File: config.mk
export PLATFORM = asap7
export DESIGN_NAME = switching_sequencer
export DESIGN_NICKNAME = d
export VERILOG_FILES = /design/src/rtl/switching_pkg.sv /design/src/rtl/switching_sequencer_phase_timer.sv /design/src/rtl/switching_sequencer.sv
export SDC_FILE = /design/constraint.sdc
export NUM_CORES = 1
export LEC_CHECK = 0
export ABC_AREA = 1
export BUFFER_PORTS_ARGS = -buffer_cell BUFx2_ASAP7_75t_R
export CAP_MARGIN = 20
export CORE_MARGIN = 1
export CORE_UTILIZATION = 63
export CORNER = BC
export DETAILED_ROUTE_END_ITERATION = 8
export PLACE_DENSITY = 0.83
export SYNTH_ARGS = -nofsm -noshare
export SYNTH_HDL_FRONTEND = slang
export SYNTH_SLANG_ARGS = --single-unit
File: constraint.sdc
# times in ps, capacitances in fF
create_clock -name clk -period 390 [get_ports clk]
set_input_delay 78 -clock clk [delete_from_list [all_inputs] [get_ports clk]]
set_output_delay 78 -clock clk [all_outputs]
set_load 5 [all_outputs]
File: src/rtl/switching_pkg.sv
//------------------------------------------------------------------------------
// switching_pkg
//   Shared types and constants for the PMOD complementary PWM sequencer.
//   - state_t : sequencer states
//   - cfg_t   : one configuration word {half, dead, bursts}
//   - helpers : on-phase length and configuration legality
// Revision: 1.0  initial release
//------------------------------------------------------------------------------
`default_nettype none

package switching_pkg;

  // Field widths of the configuration word. The top-level width parameters
  // must match these, since active and shadow registers are held as cfg_t.
  localparam int CFG_CNT_W   = 16;
  localparam int CFG_DEAD_W  = 8;
  localparam int CFG_BURST_W = 16;

  // Reset configuration: 2.083 kHz at 100 MHz with 50-cycle dead time.
  localparam int DEF_HALF = 24000;
  localparam int DEF_DEAD = 50;

  typedef enum logic [2:0] {
    IDLE    = 3'd0,
    A_ON    = 3'd1,
    DEAD_AB = 3'd2,
    B_ON    = 3'd3,
    DEAD_BA = 3'd4
  } state_t;

  typedef struct packed {
    logic [CFG_CNT_W-1:0]   half;
    logic [CFG_DEAD_W-1:0]  dead;
    logic [CFG_BURST_W-1:0] bursts;
  } cfg_t;

  // Timer load value for an on-phase: the phase lasts H-D cycles and the
  // timer counts down to zero inclusive.
  function automatic logic [CFG_CNT_W-1:0] on_load(input cfg_t c);
    return c.half - CFG_CNT_W'(c.dead) - CFG_CNT_W'(1);
  endfunction

  // Timer load value for a dead-time phase of D cycles (only used when D>0).
  function automatic logic [CFG_CNT_W-1:0] dead_load(input cfg_t c);
    return CFG_CNT_W'(c.dead - CFG_DEAD_W'(1));
  endfunction

  // A configuration is usable when H>=2 and D<H, which keeps every phase
  // at least one cycle long.
  function automatic logic cfg_legal(input cfg_t c);
    return (c.half >= CFG_CNT_W'(2)) && (CFG_CNT_W'(c.dead) < c.half);
  endfunction

endpackage

`default_nettype wire

File: src/rtl/switching_sequencer_phase_timer.sv
//------------------------------------------------------------------------------
// phase_timer
//   Loadable down-counter that measures the length of one sequencer phase.
//   Ports:
//     clk, rst_n : clock, asynchronous active-low reset
//     load       : load strobe, takes priority over counting
//     load_val   : value loaded (phase length minus one)
//     zero       : counter has reached zero (last cycle of the phase)
// Revision: 1.0  initial release
//------------------------------------------------------------------------------
`default_nettype none

module phase_timer
  import switching_pkg::*;
#(
  parameter int W = CFG_CNT_W
) (
  input  logic         clk,
  input  logic         rst_n,
  input  logic         load,
  input  logic [W-1:0] load_val,
  output logic         zero
);

  logic [W-1:0] count;

  // Saturates at zero so an idle sequencer leaves the counter parked.
  always_ff @(posedge clk or negedge rst_n) begin
    if (!rst_n) begin
      count <= '0;
    end else if (load) begin
      count <= load_val;
    end else if (count != '0) begin
      count <= count - W'(1);
    end
  end

  assign zero = (count == '0);

endmodule

`default_nettype wire

File: src/rtl/switching_sequencer.sv
//------------------------------------------------------------------------------
// switching_sequencer
//   Complementary PWM pair generator with programmable half-period and dead
//   time, continuous or counted-burst operation, and glitch-free
//   reconfiguration at period boundaries.
//   Ports:
//     clk, rst_n            : clock, asynchronous active-low reset
//     cfg_valid / cfg_ready : configuration handshake
//     cfg_half/dead/bursts  : H, D and N (N=0 runs continuously)
//     cfg_err               : one-cycle pulse, offered config rejected
//     start, stop           : level-sampled run control
//     pwm_a, pwm_b          : high-side / low-side drive (registered)
//     busy                  : sequencer not idle
//     done                  : one-cycle pulse when a run ends
// Revision: 1.0  initial release
//------------------------------------------------------------------------------
`default_nettype none

module switching_sequencer
  import switching_pkg::*;
#(
  parameter int CNT_W    = CFG_CNT_W,
  parameter int DEAD_W   = CFG_DEAD_W,
  parameter int BURST_W  = CFG_BURST_W,
  parameter int DEF_HALF = switching_pkg::DEF_HALF,
  parameter int DEF_DEAD = switching_pkg::DEF_DEAD
) (
  input  logic               clk,
  input  logic               rst_n,
  input  logic               cfg_valid,
  output logic               cfg_ready,
  input  logic [CNT_W-1:0]   cfg_half,
  input  logic [DEAD_W-1:0]  cfg_dead,
  input  logic [BURST_W-1:0] cfg_bursts,
  output logic               cfg_err,
  input  logic               start,
  input  logic               stop,
  output logic               pwm_a,
  output logic               pwm_b,
  output logic               busy,
  output logic               done
);

  state_t state, state_nxt;

  cfg_t active;     // configuration governing the current period
  cfg_t shadow;     // configuration waiting for the next boundary
  cfg_t eff;        // configuration the next period will use
  cfg_t cfg_in;
  logic pending;

  logic                   stop_req;
  logic                   counted;    // run was started with N != 0
  logic [CFG_BURST_W-1:0] burst_cnt;

  logic                 t_load;
  logic [CFG_CNT_W-1:0] t_val;
  logic                 t_zero;

  logic boundary;
  logic run_end;
  logic start_go;
  logic cfg_fire;

  assign cfg_in   = '{half: cfg_half, dead: cfg_dead, bursts: cfg_bursts};
  assign eff      = pending ? shadow : active;
  assign cfg_fire = cfg_valid & ~pending;
  assign start_go = (state == IDLE) & start & ~stop;

  // A stop seen in the boundary cycle itself ends the run there as well.
  assign run_end  = stop_req | stop | (counted & (burst_cnt == CFG_BURST_W'(1)));

  assign cfg_ready = ~pending;

  phase_timer #(
    .W (CFG_CNT_W)
  ) u_phase_timer (
    .clk      (clk),
    .rst_n    (rst_n),
    .load     (t_load),
    .load_val (t_val),
    .zero     (t_zero)
  );

  // Next-state and timer-load decode. Within a period the phase lengths come
  // from the active config; a new period takes its lengths from eff so a
  // pending shadow applies from the very first cycle after the boundary.
  always_comb begin
    state_nxt = state;
    t_load    = 1'b0;
    t_val     = '0;
    boundary  = 1'b0;
    case (state)
      IDLE: begin
        if (start_go) begin
          state_nxt = A_ON;
          t_load    = 1'b1;
          t_val     = on_load(eff);
        end
      end
      A_ON: begin
        if (t_zero) begin
          t_load = 1'b1;
          if (active.dead != '0) begin
            state_nxt = DEAD_AB;
            t_val     = dead_load(active);
          end else begin
            state_nxt = B_ON;
            t_val     = on_load(active);
          end
        end
      end
      DEAD_AB: begin
        if (t_zero) begin
          state_nxt = B_ON;
          t_load    = 1'b1;
          t_val     = on_load(active);
        end
      end
      B_ON: begin
        if (t_zero) begin
          if (active.dead != '0) begin
            state_nxt = DEAD_BA;
            t_load    = 1'b1;
            t_val     = dead_load(active);
          end else begin
            boundary = 1'b1;
          end
        end
      end
      DEAD_BA: begin
        if (t_zero) begin
          boundary = 1'b1;
        end
      end
      default: begin
        state_nxt = IDLE;
      end
    endcase

    if (boundary) begin
      if (run_end) begin
        state_nxt = IDLE;
      end else begin
        state_nxt = A_ON;
        t_load    = 1'b1;
        t_val     = on_load(eff);
      end
    end
  end

  // State and registered outputs decoded from the next state, so the pins
  // change on the same edge as the state and never overlap.
  always_ff @(posedge clk or negedge rst_n) begin
    if (!rst_n) begin
      state   <= IDLE;
      pwm_a   <= 1'b0;
      pwm_b   <= 1'b0;
      busy    <= 1'b0;
      done    <= 1'b0;
      cfg_err <= 1'b0;
    end else begin
      state   <= state_nxt;
      pwm_a   <= (state_nxt == A_ON);
      pwm_b   <= (state_nxt == B_ON);
      busy    <= (state_nxt != IDLE);
      done    <= boundary & run_end;
      cfg_err <= cfg_fire & ~cfg_legal(cfg_in);
    end
  end

  // Stop request and burst counting.
  always_ff @(posedge clk or negedge rst_n) begin
    if (!rst_n) begin
      stop_req  <= 1'b0;
      counted   <= 1'b0;
      burst_cnt <= '0;
    end else begin
      if (state_nxt == IDLE) begin
        stop_req <= 1'b0;
      end else if ((state != IDLE) && stop) begin
        stop_req <= 1'b1;
      end

      if (start_go) begin
        burst_cnt <= eff.bursts;
        counted   <= (eff.bursts != '0);
      end else if (boundary && counted) begin
        burst_cnt <= burst_cnt - CFG_BURST_W'(1);
      end
    end
  end

  // Configuration storage. A config left pending when the run ended (offered
  // in the final cycle) is applied as soon as the sequencer is idle.
  always_ff @(posedge clk or negedge rst_n) begin
    if (!rst_n) begin
      active  <= '{half:   CFG_CNT_W'(DEF_HALF),
                   dead:   CFG_DEAD_W'(DEF_DEAD),
                   bursts: '0};
      shadow  <= '0;
      pending <= 1'b0;
    end else begin
      if (pending && (boundary || (state == IDLE))) begin
        active  <= shadow;
        pending <= 1'b0;
      end
      if (cfg_fire && cfg_legal(cfg_in)) begin
        if (state == IDLE) begin
          active <= cfg_in;
        end else begin
          shadow  <= cfg_in;
          pending <= 1'b1;
        end
      end
    end
  end

endmodule

`default_nettype wire

# Yosys cells after proc, flatten, opt, wreduce, memory -nomap -nowiden
# Cells that the tools add are included.
[classes] n_addsub=7 order_cmp=2 n_eq_ne=7 muxes=41 bitwise_logic=12 reduce_logical=19
[ops] op="$mux 16" n=12
[ops] op="$mux 40" n=4
[ops] op="$pmux 16 s4" n=1
[ops] op="$sub 16x1->16 const B" n=4
[ops] op="$reduce_bool 16->1" n=2
[ops] op="$sub 16x8->16" n=2
[ops] op="$mux 3" n=6
[ops] op="$eq 16x1->1 const B" n=1
[ops] op="$ge 16x2->1 const B" n=1
[ops] op="$logic_not 16->1" n=1
[ops] op="$lt 8x16->1" n=1
[ops] op="$mux 1" n=15
[ops] op="$pmux 3 s5" n=1
[ops] op="$eq 3x2->1 const B" n=3
[ops] op="$sub 8x1->9 const B" n=1
[ops] op="$reduce_bool 8->1" n=1
[ops] op="$and 1x1->1" n=6
[ops] op="$eq 3x1->1 const B" n=2
[ops] op="$logic_not 3->1" n=2
[ops] op="$reduce_bool 2->1" n=3
[ops] op="$reduce_bool 3->1" n=2
[ops] op="$logic_and 1x1->1" n=5
[ops] op="$not 1->1" n=4
[ops] op="$eq 3x3->1 const B" n=1
[ops] op="other kinds (6)" n=7
[totals] register_bits=123 input_bits=45 output_inout_bits=6 word_cells=105

# Longest topological paths before layout
# Gate-level depths: netlist of run 1.
[logic_depth] ltp_word=9 depth_mapped=15 mapped_depth_nobuf=14

# By module
# From an unflattened synthesis of run 1, not the netlist that was laid out.
[unflattened] cells_unflattened=1264 area_unflattened_um2=156.152
[by_module_without_submodules] mod="switching_sequencer" instances=1 cells_per_inst=1119 area_each_um2=137.548
[by_module_without_submodules] mod="phase_timer" instances=1 cells_per_inst=145 area_each_um2=18.604

# Worst setup path after synthesis of run 1
# Ideal clock, no wire load.
[synth_timing] path_type="reg-to-reg" startpoint="reg pending" endpoint="reg u_phase_timer.count[12]" setup_time_ps=15.4 t_arrival_ps=308.7 required_time_ps=374.6 setup_slack_ps=65.9 path_stages_with_launch=15 path_buffers=3 period_less_slack_ps=324.1 path_cell_list="DFFASRHQNx1 > BUFx3 > BUFx3 > BUFx2 > NAND2x1 > OA21x2 > INVx1 > FAx1 > OAI21x1 > OAI21x1 > NAND2x1 > NAND3x1 > XOR2x2 > NAND2x1 > AOI21x1"
[synth_between] elab_chain_cells=8
[synth_rtl] element="from (decl)" line="switching_sequencer.sv:50" source="logic pending;"
[synth_rtl] element="from (signal assigned)" line="switching_sequencer.sv:202" source="pending <= 1'b0;"
[synth_rtl] element="from (signal assigned)" line="switching_sequencer.sv:206" source="pending <= 1'b0;"
[synth_rtl] element="from (signal assigned)" line="switching_sequencer.sv:213" source="pending <= 1'b1;"
[synth_rtl] element="$mux 40 *" line="switching_sequencer.sv:66" source="assign eff = pending ? shadow : active;"
[synth_rtl] element="$sub 16x8->16 *" line="switching_pkg.sv:40" source="return c.half - CFG_CNT_W'(c.dead) - CFG_CNT_W'(1);"
[synth_rtl] element="$sub 16x1->16 *" line="switching_pkg.sv:40"
[synth_rtl] element="$mux 16" line="switching_sequencer.sv:95" source="if (start_go) begin"
[synth_rtl] element="$pmux 16 s4" line="switching_sequencer.sv:93" source="case (state)"
[synth_rtl] element="$mux 16" line="switching_sequencer.sv:142" source="if (run_end) begin"
[synth_rtl] element="$mux 16 *" line="switching_sequencer.sv:141" source="if (boundary) begin"
[synth_rtl] element="$mux 16 *" line="switching_sequencer_phase_timer.sv:31" source="end else if (load) begin"
[synth_rtl] element="to (signal assigned)" line="switching_sequencer_phase_timer.sv:32" source="count <= load_val;"
[synth_rtl] element="to (signal assigned)" line="switching_sequencer_phase_timer.sv:34" source="count <= count - W'(1);"
[synth_rtl] element="to (decl)" line="switching_sequencer_phase_timer.sv:25" source="logic [W-1:0] count;"
# Mark *: on every way between the ends. The rest lies on a longest branch, timed or not.
# A chain may end at the register's enable or synchronous reset.

# Worst setup path after layout of run 1
[layout_timing] startpoint="reg u_phase_timer.count[0]" endpoint="reg active[37] in the netlist's numbering"
[layout_between] elab_chain_cells=8
[layout_rtl] element="$logic_not 16->1 *" line="switching_sequencer_phase_timer.sv:38" source="assign zero = (count == '0);"
[layout_rtl] element="$mux 1 (on tied branches)" line="switching_sequencer.sv:132, switching_sequencer.sv:121"
[layout_rtl] element="$pmux 1 s2 *" line="switching_sequencer.sv:93"
[layout_rtl] element="$logic_or 1x1->1 *" line="switching_sequencer.sv:204" source="if (pending && (boundary || (state == IDLE))) begin"
[layout_rtl] element="$logic_and 1x1->1 *" line="switching_sequencer.sv:204"
[layout_rtl] element="$mux 40 *" line="switching_sequencer.sv:204"
[layout_rtl] element="$mux 40" line="switching_sequencer.sv:209" source="if (state == IDLE) begin"
[layout_rtl] element="$mux 40 *" line="switching_sequencer.sv:208" source="if (cfg_fire && cfg_legal(cfg_in)) begin"
[layout_rtl] element="to (signal assigned)" line="switching_sequencer.sv:198" source="active <= '{half: CFG_CNT_W'(DEF_HALF),"
[layout_rtl] element="to (signal assigned)" line="switching_sequencer.sv:205" source="active <= shadow;"
[layout_rtl] element="to (signal assigned)" line="switching_sequencer.sv:210" source="active <= cfg_in;"
[layout_rtl] element="to (decl)" line="switching_sequencer.sv:46" source="cfg_t active;"
# Marked as above.

==> flow_summary.ini, run 1 <==
[cells_and_area]
fin_cells = 1467
fillCellCount = 1174
drive_gt1_share_pct = 18.8
finalNetCount = 1391
final_util_pct = 71.4
antennaDiodeCount = 0
layout-area-overhead-vs-synth_pct = 12.2

[setup_path]
crit-reg2reg-launch = u_phase_timer.count[0]$_DFFE_PN0P_
crit_path_end_kind = flip-flop
reg2reg_depth = 12
reg2reg_slack_ps = 58
crit_arrival_ps = 378
cp_num_cells = 12
startpoint_type = flip-flop
crit_path_max_fanout = 30
crit_type = reg -> reg
cp_slowest_stage_delay_ps = 55
cpMaxStageDelayCell = DFFASRHQNx1
required_ps = 436
cpLargestDelayFamily = simple AND/OR/NAND/NOR gates
crit_top_cell = NAND2x2
cp_num_buf_inv = 2
r2r_end = active[37]$_DFF_PN0_
worstPathCellList = AND3x4 > NAND2x2 > NOR2x2 > AND3x1 > NAND2x2 > NAND2x2 > NAND2x2 > INVx1 > AOI21x1 > BUFx3 > NAND2x1 > NAND2x1

[pwr]
power.share.sequential_pct = 25.7
power_density_mw_per_mm2 = 25900
p_comb_share_pct = 60.5
clockPowerShare_pct = 13.8
p_switching_mw = 1.88
ir_drop_mv = 8.01
p_leak_nw = 85.0
p_sw_share_pct = 46.0
intPower_mw = 2.21

[floorplan]
die_x_um = 17.0
core_um2 = 221
die_height_um = 17.0
num_rows = 55
io_pins = 51
start_util_pct = 63.7
die_area_um2 = 288

[timing]
worst_pin_slew_ps = 205
fin_crit_sh_pct = 85.2
maxSlewViolCount = 0
min_period_ps = 332
maxSlewHeadroom_pct = 36.1
finalSetupTns_ps = 0
clock_skew_ps = 5.05
finalSetupViolCount = 0
hold_viol = 0
rsz0062_at_grt = false
max_freq_mhz = 3010

[synthesis]
synth-seq-area-share_pct = 33.1
synth.area.top_cells = DFFASRHQNx1 33%, NAND2x1 14%, NOR2x1 13%, INVx1 5.5%, AOI21x1 4.6%
synth_top_area_share_pct = 33.1
postSynth.asyncResetShare_pct = 100
synth_cell_types = 35
synth-main-ff-cell = DFFASRHQNx1
synthCells = 1176
syn_area_um2 = 141
ys_ff_latch = 123
ys_warn_count = 1
synth_top_area_cell = DFFASRHQNx1
syn_area_per_cell_um2 = 0.120

[global_routing]
grt_pass1_vias = 9205
grt_usage_pct = 11.6
overflow = 0
grt_first_pass_wirelength_mm = 4.35
grt_max_degree = 63

[clock_tree]
hold_buffers = 0
clk_pin_slew_ps = 15
clkSinkCount = 123
clock-root-buffer = BUFx4
post-cts-setup-buffers = 0
cts_inserted_buffers = 17
cts_htree_levels = 4
post_cts_resized = 0
tritoncts = built
cts.path.max_buffers = 2
clk_latency_ps = 64

[route]
ant_nets = 0
via_per_inst = 6.72
drt-total-wl_mm = 2.64
drt_pre_antenna_iters = 3
avgRoutedWirePerCell_um = 1.80
vias = 9861
m3_length_mm = 1.31
drc = 0
dr_wl_m4_um = 293
drt_iter0_markers = 131
m2_length_um = 994

[place]
io_buffers = 50
gp_congestion = 0.590
place_inst = 1435
hpwl_mm = 2.02

[worst_hold_path]
hold_path_class = in -> reg
hold_path_end = shadow[7]$_DFFE_PN0P_
hold_path_depth = 2
worstHoldStart = cfg_bursts[7]

[status]
outcome = finished clean

[flow_run]
cap_viol_max_count = 0
## worst max-delay path by stage
stage | to | from | slack, ps
finish | active[37]$_DFF_PN0_ | u_phase_timer.count[0]$_DFFE_PN0P_ | 58
global route | active[38]$_DFF_PN1_ | u_phase_timer.count[0]$_DFFE_PN0P_ | 50
CTS | active[31]$_DFF_PN1_ | u_phase_timer.count[0]$_DFFE_PN0P_ | 63
detailed placement | active[37]$_DFF_PN0_ | u_phase_timer.count[0]$_DFFE_PN0P_ | 69
global placement | active[37]$_DFF_PN0_ | u_phase_timer.count[0]$_DFFE_PN0P_ | 74
floorplan | u_phase_timer.count[12]$_DFFE_PN0P_ | pending$_DFF_PN0_ | 66
## routing by layer
metal,global-route usage (%),up-vias,share of wire [%]
M5,2.12,0,1.7
M4,2.19,47,11
M3,23.6,571,50
M6,0,0,0
M1,-,3870,-
M2,29.0,5373,38
M7,0,-,0
## cell type report
cell class	count	area, µm²	area share, %
Tie cell	123	5.38	3.40
Tap cell	110	3.21	2.03
Timing Repair Buffer	64	5.12	3.24
Sequential cell	123	46.6	29.5
Clock inverter	11	2.22	1.40
Multi-Input combinational cell	836	83.5	52.8
Inverter	179	7.86	4.97
Clock buffer	21	4.24	2.68
## worst register-to-register path, delay by kind of cell (launching register included)
kind / cells / stage delay [ps]
flops: 1 / 55
buf+inv: 2 / 52
simple gates: 9 / 197
compound gates: 1 / 12
## power by group through the flow
| stage | Combinational [mW] | Sequential (mW) | Clock [mW] |
|---|---|---|---|
| 2_1_floorplan | 2.26 | 1.03 | 0 |
| 3_3_place_gp | 2.43 | 1.05 | 0 |
| 3_5_place_dp | 2.46 | 1.06 | 0 |
| 4_1_cts | 2.47 | 1.05 | 0.567 |
| 5_1_grt | 2.58 | 1.07 | 0.584 |
| 6_report | 2.48 | 1.05 | 0.566 |
## synth_stat cells, types with 3 or more instances
cell and instances:
OR4x1 4, OR2x2 5, XOR2x2 33, AND2x2 40, BUFx2 29, AND4x1 11
AO21x1 68, NAND3x1 5, NAND2x1 225, XNOR2x2 14, AOI21x1 56, AND5x1 3
DFFASRHQNx1 123, OAI22x1 4, OAI21x1 46, OA21x2 51, AOI221x1 6, BUFx3 4
BUFx6f 4, NOR3x1 5, AND3x1 25, INVx1 177, AOI22x1 3, MAJx2 4
NAND2x2 4, NOR2x1 216
## logic make-up after synthesis
kind of cell	synth area share [%]
and+or+nand+nor	34.9
AOI/OAI and AO/OA	18.3
buffers and inverters	7.73
DFF	33.1
xor gates and xnor gates	5.35
adders and majority gates	0.662
other	0.0310
## per-stage QoR
stage	power [mW]	setup slack [ps]	hold slack, ps	instance area (µm²)
after floorplan	3.29	65.9	40.3	146
after global placement	3.48	73.6	42.5	152
after detailed placement	3.52	68.9	42.9	152
after CTS	4.09	63.0	27.3	158
after global routing	4.23	49.9	25.2	158
final	4.09	57.6	27.8	158
## state kept, by name, indices dropped and copies added (netlist names)
| name | cells |
|---|---|
| busy | 1 |
| stop_req | 1 |
| pwm_a | 1 |
| counted | 1 |
| state | 3 |
| u_phase_timer.count | 16 |
| active | 40 |
| shadow | 40 |
| done | 1 |
| pending | 1 |
| cfg_err | 1 |
| burst_cnt | 16 |
| pwm_b | 1 |
## cell usage in the layout, fill, tap and decap left out, types with 3 or more instances in the layout
| cell type | n |
|---|---|
| AOI21x1 | 56 |
| AOI221x1 | 6 |
| AND5x1 | 3 |
| XNOR2x2 | 14 |
| AND4x1 | 11 |
| OAI21x1 | 46 |
| INVx5 | 3 |
| OR4x1 | 4 |
| TIEHIx1 | 123 |
| OA21x2 | 51 |
| OR2x2 | 5 |
| AND3x1 | 25 |
| AOI22x1 | 3 |
| BUFx12 | 3 |
| INVx1 | 177 |
| BUFx2 | 49 |
| NAND2x2 | 5 |
| BUFx6f | 4 |
| NAND2x1 | 224 |
| AO21x1 | 68 |
| CKINVDCx5p33 | 3 |
| MAJx2 | 4 |
| NOR3x1 | 5 |
| DFFASRHQNx1 | 123 |
| BUFx10 | 16 |
| NOR2x1 | 216 |
| OAI22x1 | 4 |
| BUFx3 | 11 |
| NAND3x1 | 5 |
| XOR2x2 | 33 |
| AND2x2 | 40 |
(Power assumes the default switching activity.)
==> run 2, diff against run 1 <==
--- a/config.mk
+++ b/config.mk
@@ -5,11 +5,10 @@
 export SDC_FILE = /design/constraint.sdc
 export NUM_CORES = 1
 export LEC_CHECK = 0
-export ABC_AREA = 1
 export BUFFER_PORTS_ARGS = -buffer_cell BUFx2_ASAP7_75t_R
 export CAP_MARGIN = 20
 export CORE_MARGIN = 1
-export CORE_UTILIZATION = 63
+export CORE_UTILIZATION = 62
 export CORNER = BC
 export DETAILED_ROUTE_END_ITERATION = 8
 export PLACE_DENSITY = 0.83
==> run 2 against run 1 <==
Against the previous run:
- non-clock buffer count rose by 10
- first-iteration DRC count rose to 2.8 times the previous value
- synthesized cell count decreased by 19%
- sequential share of layout area rose by 2.9 points
- fmax decreased by 3.8%
- final cell count shrank 16%
- largest cell class unchanged
==> flow_summary.ini, run 2 <==
[synthesis]
ys_warn_count = 1
synth_top_area_cell = DFFASRHQNx1
postSynth.asyncResetShare_pct = 100
synth-seq-area-share_pct = 36.1
synth-main-ff-cell = DFFASRHQNx1
synth_top_area_share_pct = 36.1
synth_commonest_cells = 123 x DFFASRHQNx1, 114 x NAND2x1, 91 x AO21x1, 88 x INVx1, 77 x OA21x2
synth.area.top_cells = DFFASRHQNx1 36%, NAND2x1 7.7%, AO21x1 6.2%, OA21x2 6.1%, OA211x2 5.2%
ys_ff_latch = 123
syn_area_um2 = 129
synth_most_common_cell = DFFASRHQNx1
synth_cell_types = 47
synthCells = 956
syn_area_per_cell_um2 = 0.135

[timing]
max_freq_mhz = 2890
rsz0062_at_grt = false
finalSetupViolCount = 0
hold_viol = 0
maxSlewViolCount = 0
maxSlewHeadroom_pct = 44.3
worst_pin_slew_ps = 178
finalSetupTns_ps = 0
clock_skew_ps = 5.24
min_period_ps = 346
fin_crit_sh_pct = 88.6

[setup_path]
crit_path_max_fanout = 29
crit_path_end_kind = flip-flop
crit_arrival_ps = 393
required_ps = 437
crit_type = reg -> reg
startpoint_type = flip-flop

[clock_tree]
cts_htree_levels = 4
clk_latency_ps = 64
post_cts_resized = 0
cts_inserted_buffers = 17
cts.path.max_buffers = 2
clk_pin_slew_ps = 12
clkSinkCount = 123
clock-root-buffer = BUFx4
post-cts-setup-buffers = 0
tritoncts = built
hold_buffers = 0

[pwr]
p_comb_share_pct = 55.0
p_total_mw = 3.67
power.share.sequential_pct = 31.1
p_switching_mw = 1.42
intPower_mw = 2.25
p_leak_nw = 78.6
power_density_mw_per_mm2 = 25400
p_sw_share_pct = 38.7
clockPowerShare_pct = 13.9
ir_drop_mv = 6.83

[global_routing]
grt_pass1_vias = 8510
grt_first_pass_wirelength_mm = 4.18
overflow = 0
grt_usage_pct = 12.1
grt_max_degree = 50

[route]
drc = 0
ant_nets = 0
drt_pre_antenna_iters = 4
via_per_inst = 7.76
avgRoutedWirePerCell_um = 2.10
drt-total-wl_mm = 2.58
drt_iter0_markers = 373
vias = 9543

[place]
hpwl_mm = 1.89
place_area_um2 = 138
place_inst = 1198
gp_congestion = 0.592
io_buffers = 50

[cells_and_area]
finalNetCount = 1158
fin_cells = 1230
final_util_pct = 70.1
stdcell_area_um2 = 144
largestRegisters = active x40, shadow x40
layout-area-overhead-vs-synth_pct = 11.6
drive_gt1_share_pct = 35.3
antennaDiodeCount = 0
fillCellCount = 1032
final_cell_mix = 123 x DFFASRHQNx1, 123 x TIEHIx1, 114 x NAND2x1

[floorplan]
io_pins = 51
die_height_um = 16.4
die_x_um = 16.4
start_util_pct = 62.9
core_um2 = 206
die_area_um2 = 270
num_rows = 53

[worst_hold_path]
hold_path_class = in -> reg

[flow_run]
cap_viol_max_count = 0

[status]
outcome = finished clean
## run 2: cell count changes in the layout (fill, tap and decap cells not counted), moves of 14 or more
cell     change
OA211x2     +57
OR3x1       +27
INVx1       -89
NOR2x1     -201
AO221x1     +14
XNOR2x2     +27
OA21x2      +26
AND2x2      +20
AND3x1      +16
OAI21x1     -37
AO21x1      +22
AOI21x1     -33
XOR2x2      -19
NAND2x1    -110
## run 2: logic make-up (layout without fill, tap and decap cells)
| logic type | after synthesis | count (layout) | synth area share, % |
|---|---|---|---|
| xor+xnor | 58 | 58 | 7.23 |
| simple gates | 304 | 304 | 22.2 |
| compound gates | 313 | 313 | 26.6 |
| flops | 123 | 123 | 36.1 |
| buf+inv | 150 | 196 | 7.04 |
| fa+ha+maj | 7 | 7 | 0.824 |
| other cells | 1 | 123 | 0.0339 |
## run 2: metal layers
layer | up-vias | global-route usage, % | routed length (µm)
M5 | 0 | 2.47 | 46
M3 | 741 | 22.8 | 1220
M6 | 0 | 0 | 0
M4 | 56 | 3.10 | 370
M1 | 3513 | - | -
M7 | - | 0 | 0
M2 | 5233 | 31.0 | 942
## run 2: area by class of cell
| type | instances | area, µm² | share of cell area (%) |
|---|---|---|---|
| multi-input cells | 682 | 73.5 | 51.0 |
| clock buffers | 19 | 3.51 | 2.44 |
| tie cells | 123 | 5.38 | 3.73 |
| flip-flops and latches | 123 | 46.6 | 32.3 |
| repair buffers | 74 | 5.93 | 4.12 |
| well taps | 106 | 3.09 | 2.14 |
| clock inverters | 13 | 2.17 | 1.51 |
| inverters | 90 | 3.97 | 2.75 |
## run 2: critical path, cell delays in order, from the launching register on
cell	delay (ps)
DFFASRHQNx1	76
INVx1	25
BUFx3	33
NAND2x1	29
AOI22x1	10
OA211x2	31
OA211x2	30
OR4x1	30
XOR2x2	25
AO22x1	16
OA21x2	16
## run 2: power groups by stage
stage	registers (mW)	logic, mW	clock network, mW
final	1.14	2.02	0.511
after global routing	1.16	2.10	0.531
after CTS	1.14	2.01	0.513
after floorplan	1.04	1.91	0
after global placement	1.14	1.98	0
after detailed placement	1.15	2.00	0
## run 2: final timing paths
check / end / startpoint / cells after the start / slack, ps
worst max-delay path: u_phase_timer.count[14]$_DFFE_PN0P_ / pending$_DFF_PN0_ / 10 / 44
worst min-delay path: active[11]$_DFF_PN0_ / cfg_bursts[11] / 2 / 28
worst max register to register: u_phase_timer.count[14]$_DFFE_PN0P_ / pending$_DFF_PN0_ / 10 / 44
worst min register to register: counted$_DFFE_PN0P_ / counted$_DFFE_PN0P_ / 1 / 43
max in group asynchronous: active[32]$_DFF_PN1_ / rst_n / 1 / 276
min in group asynchronous: active[24]$_DFF_PN0_ / rst_n / 1 / 36
## run 2: metrics by stage
step | setup WS [ps] | hold WS [ps]
4_1_cts | 49.7 | 26.3
5_1_grt | 35.9 | 24.4
2_1_floorplan | 2.71 | 40.4
6_report | 44.4 | 28.3
3_3_place_gp | 56.8 | 41.9
3_5_place_dp | 51.6 | 42.1
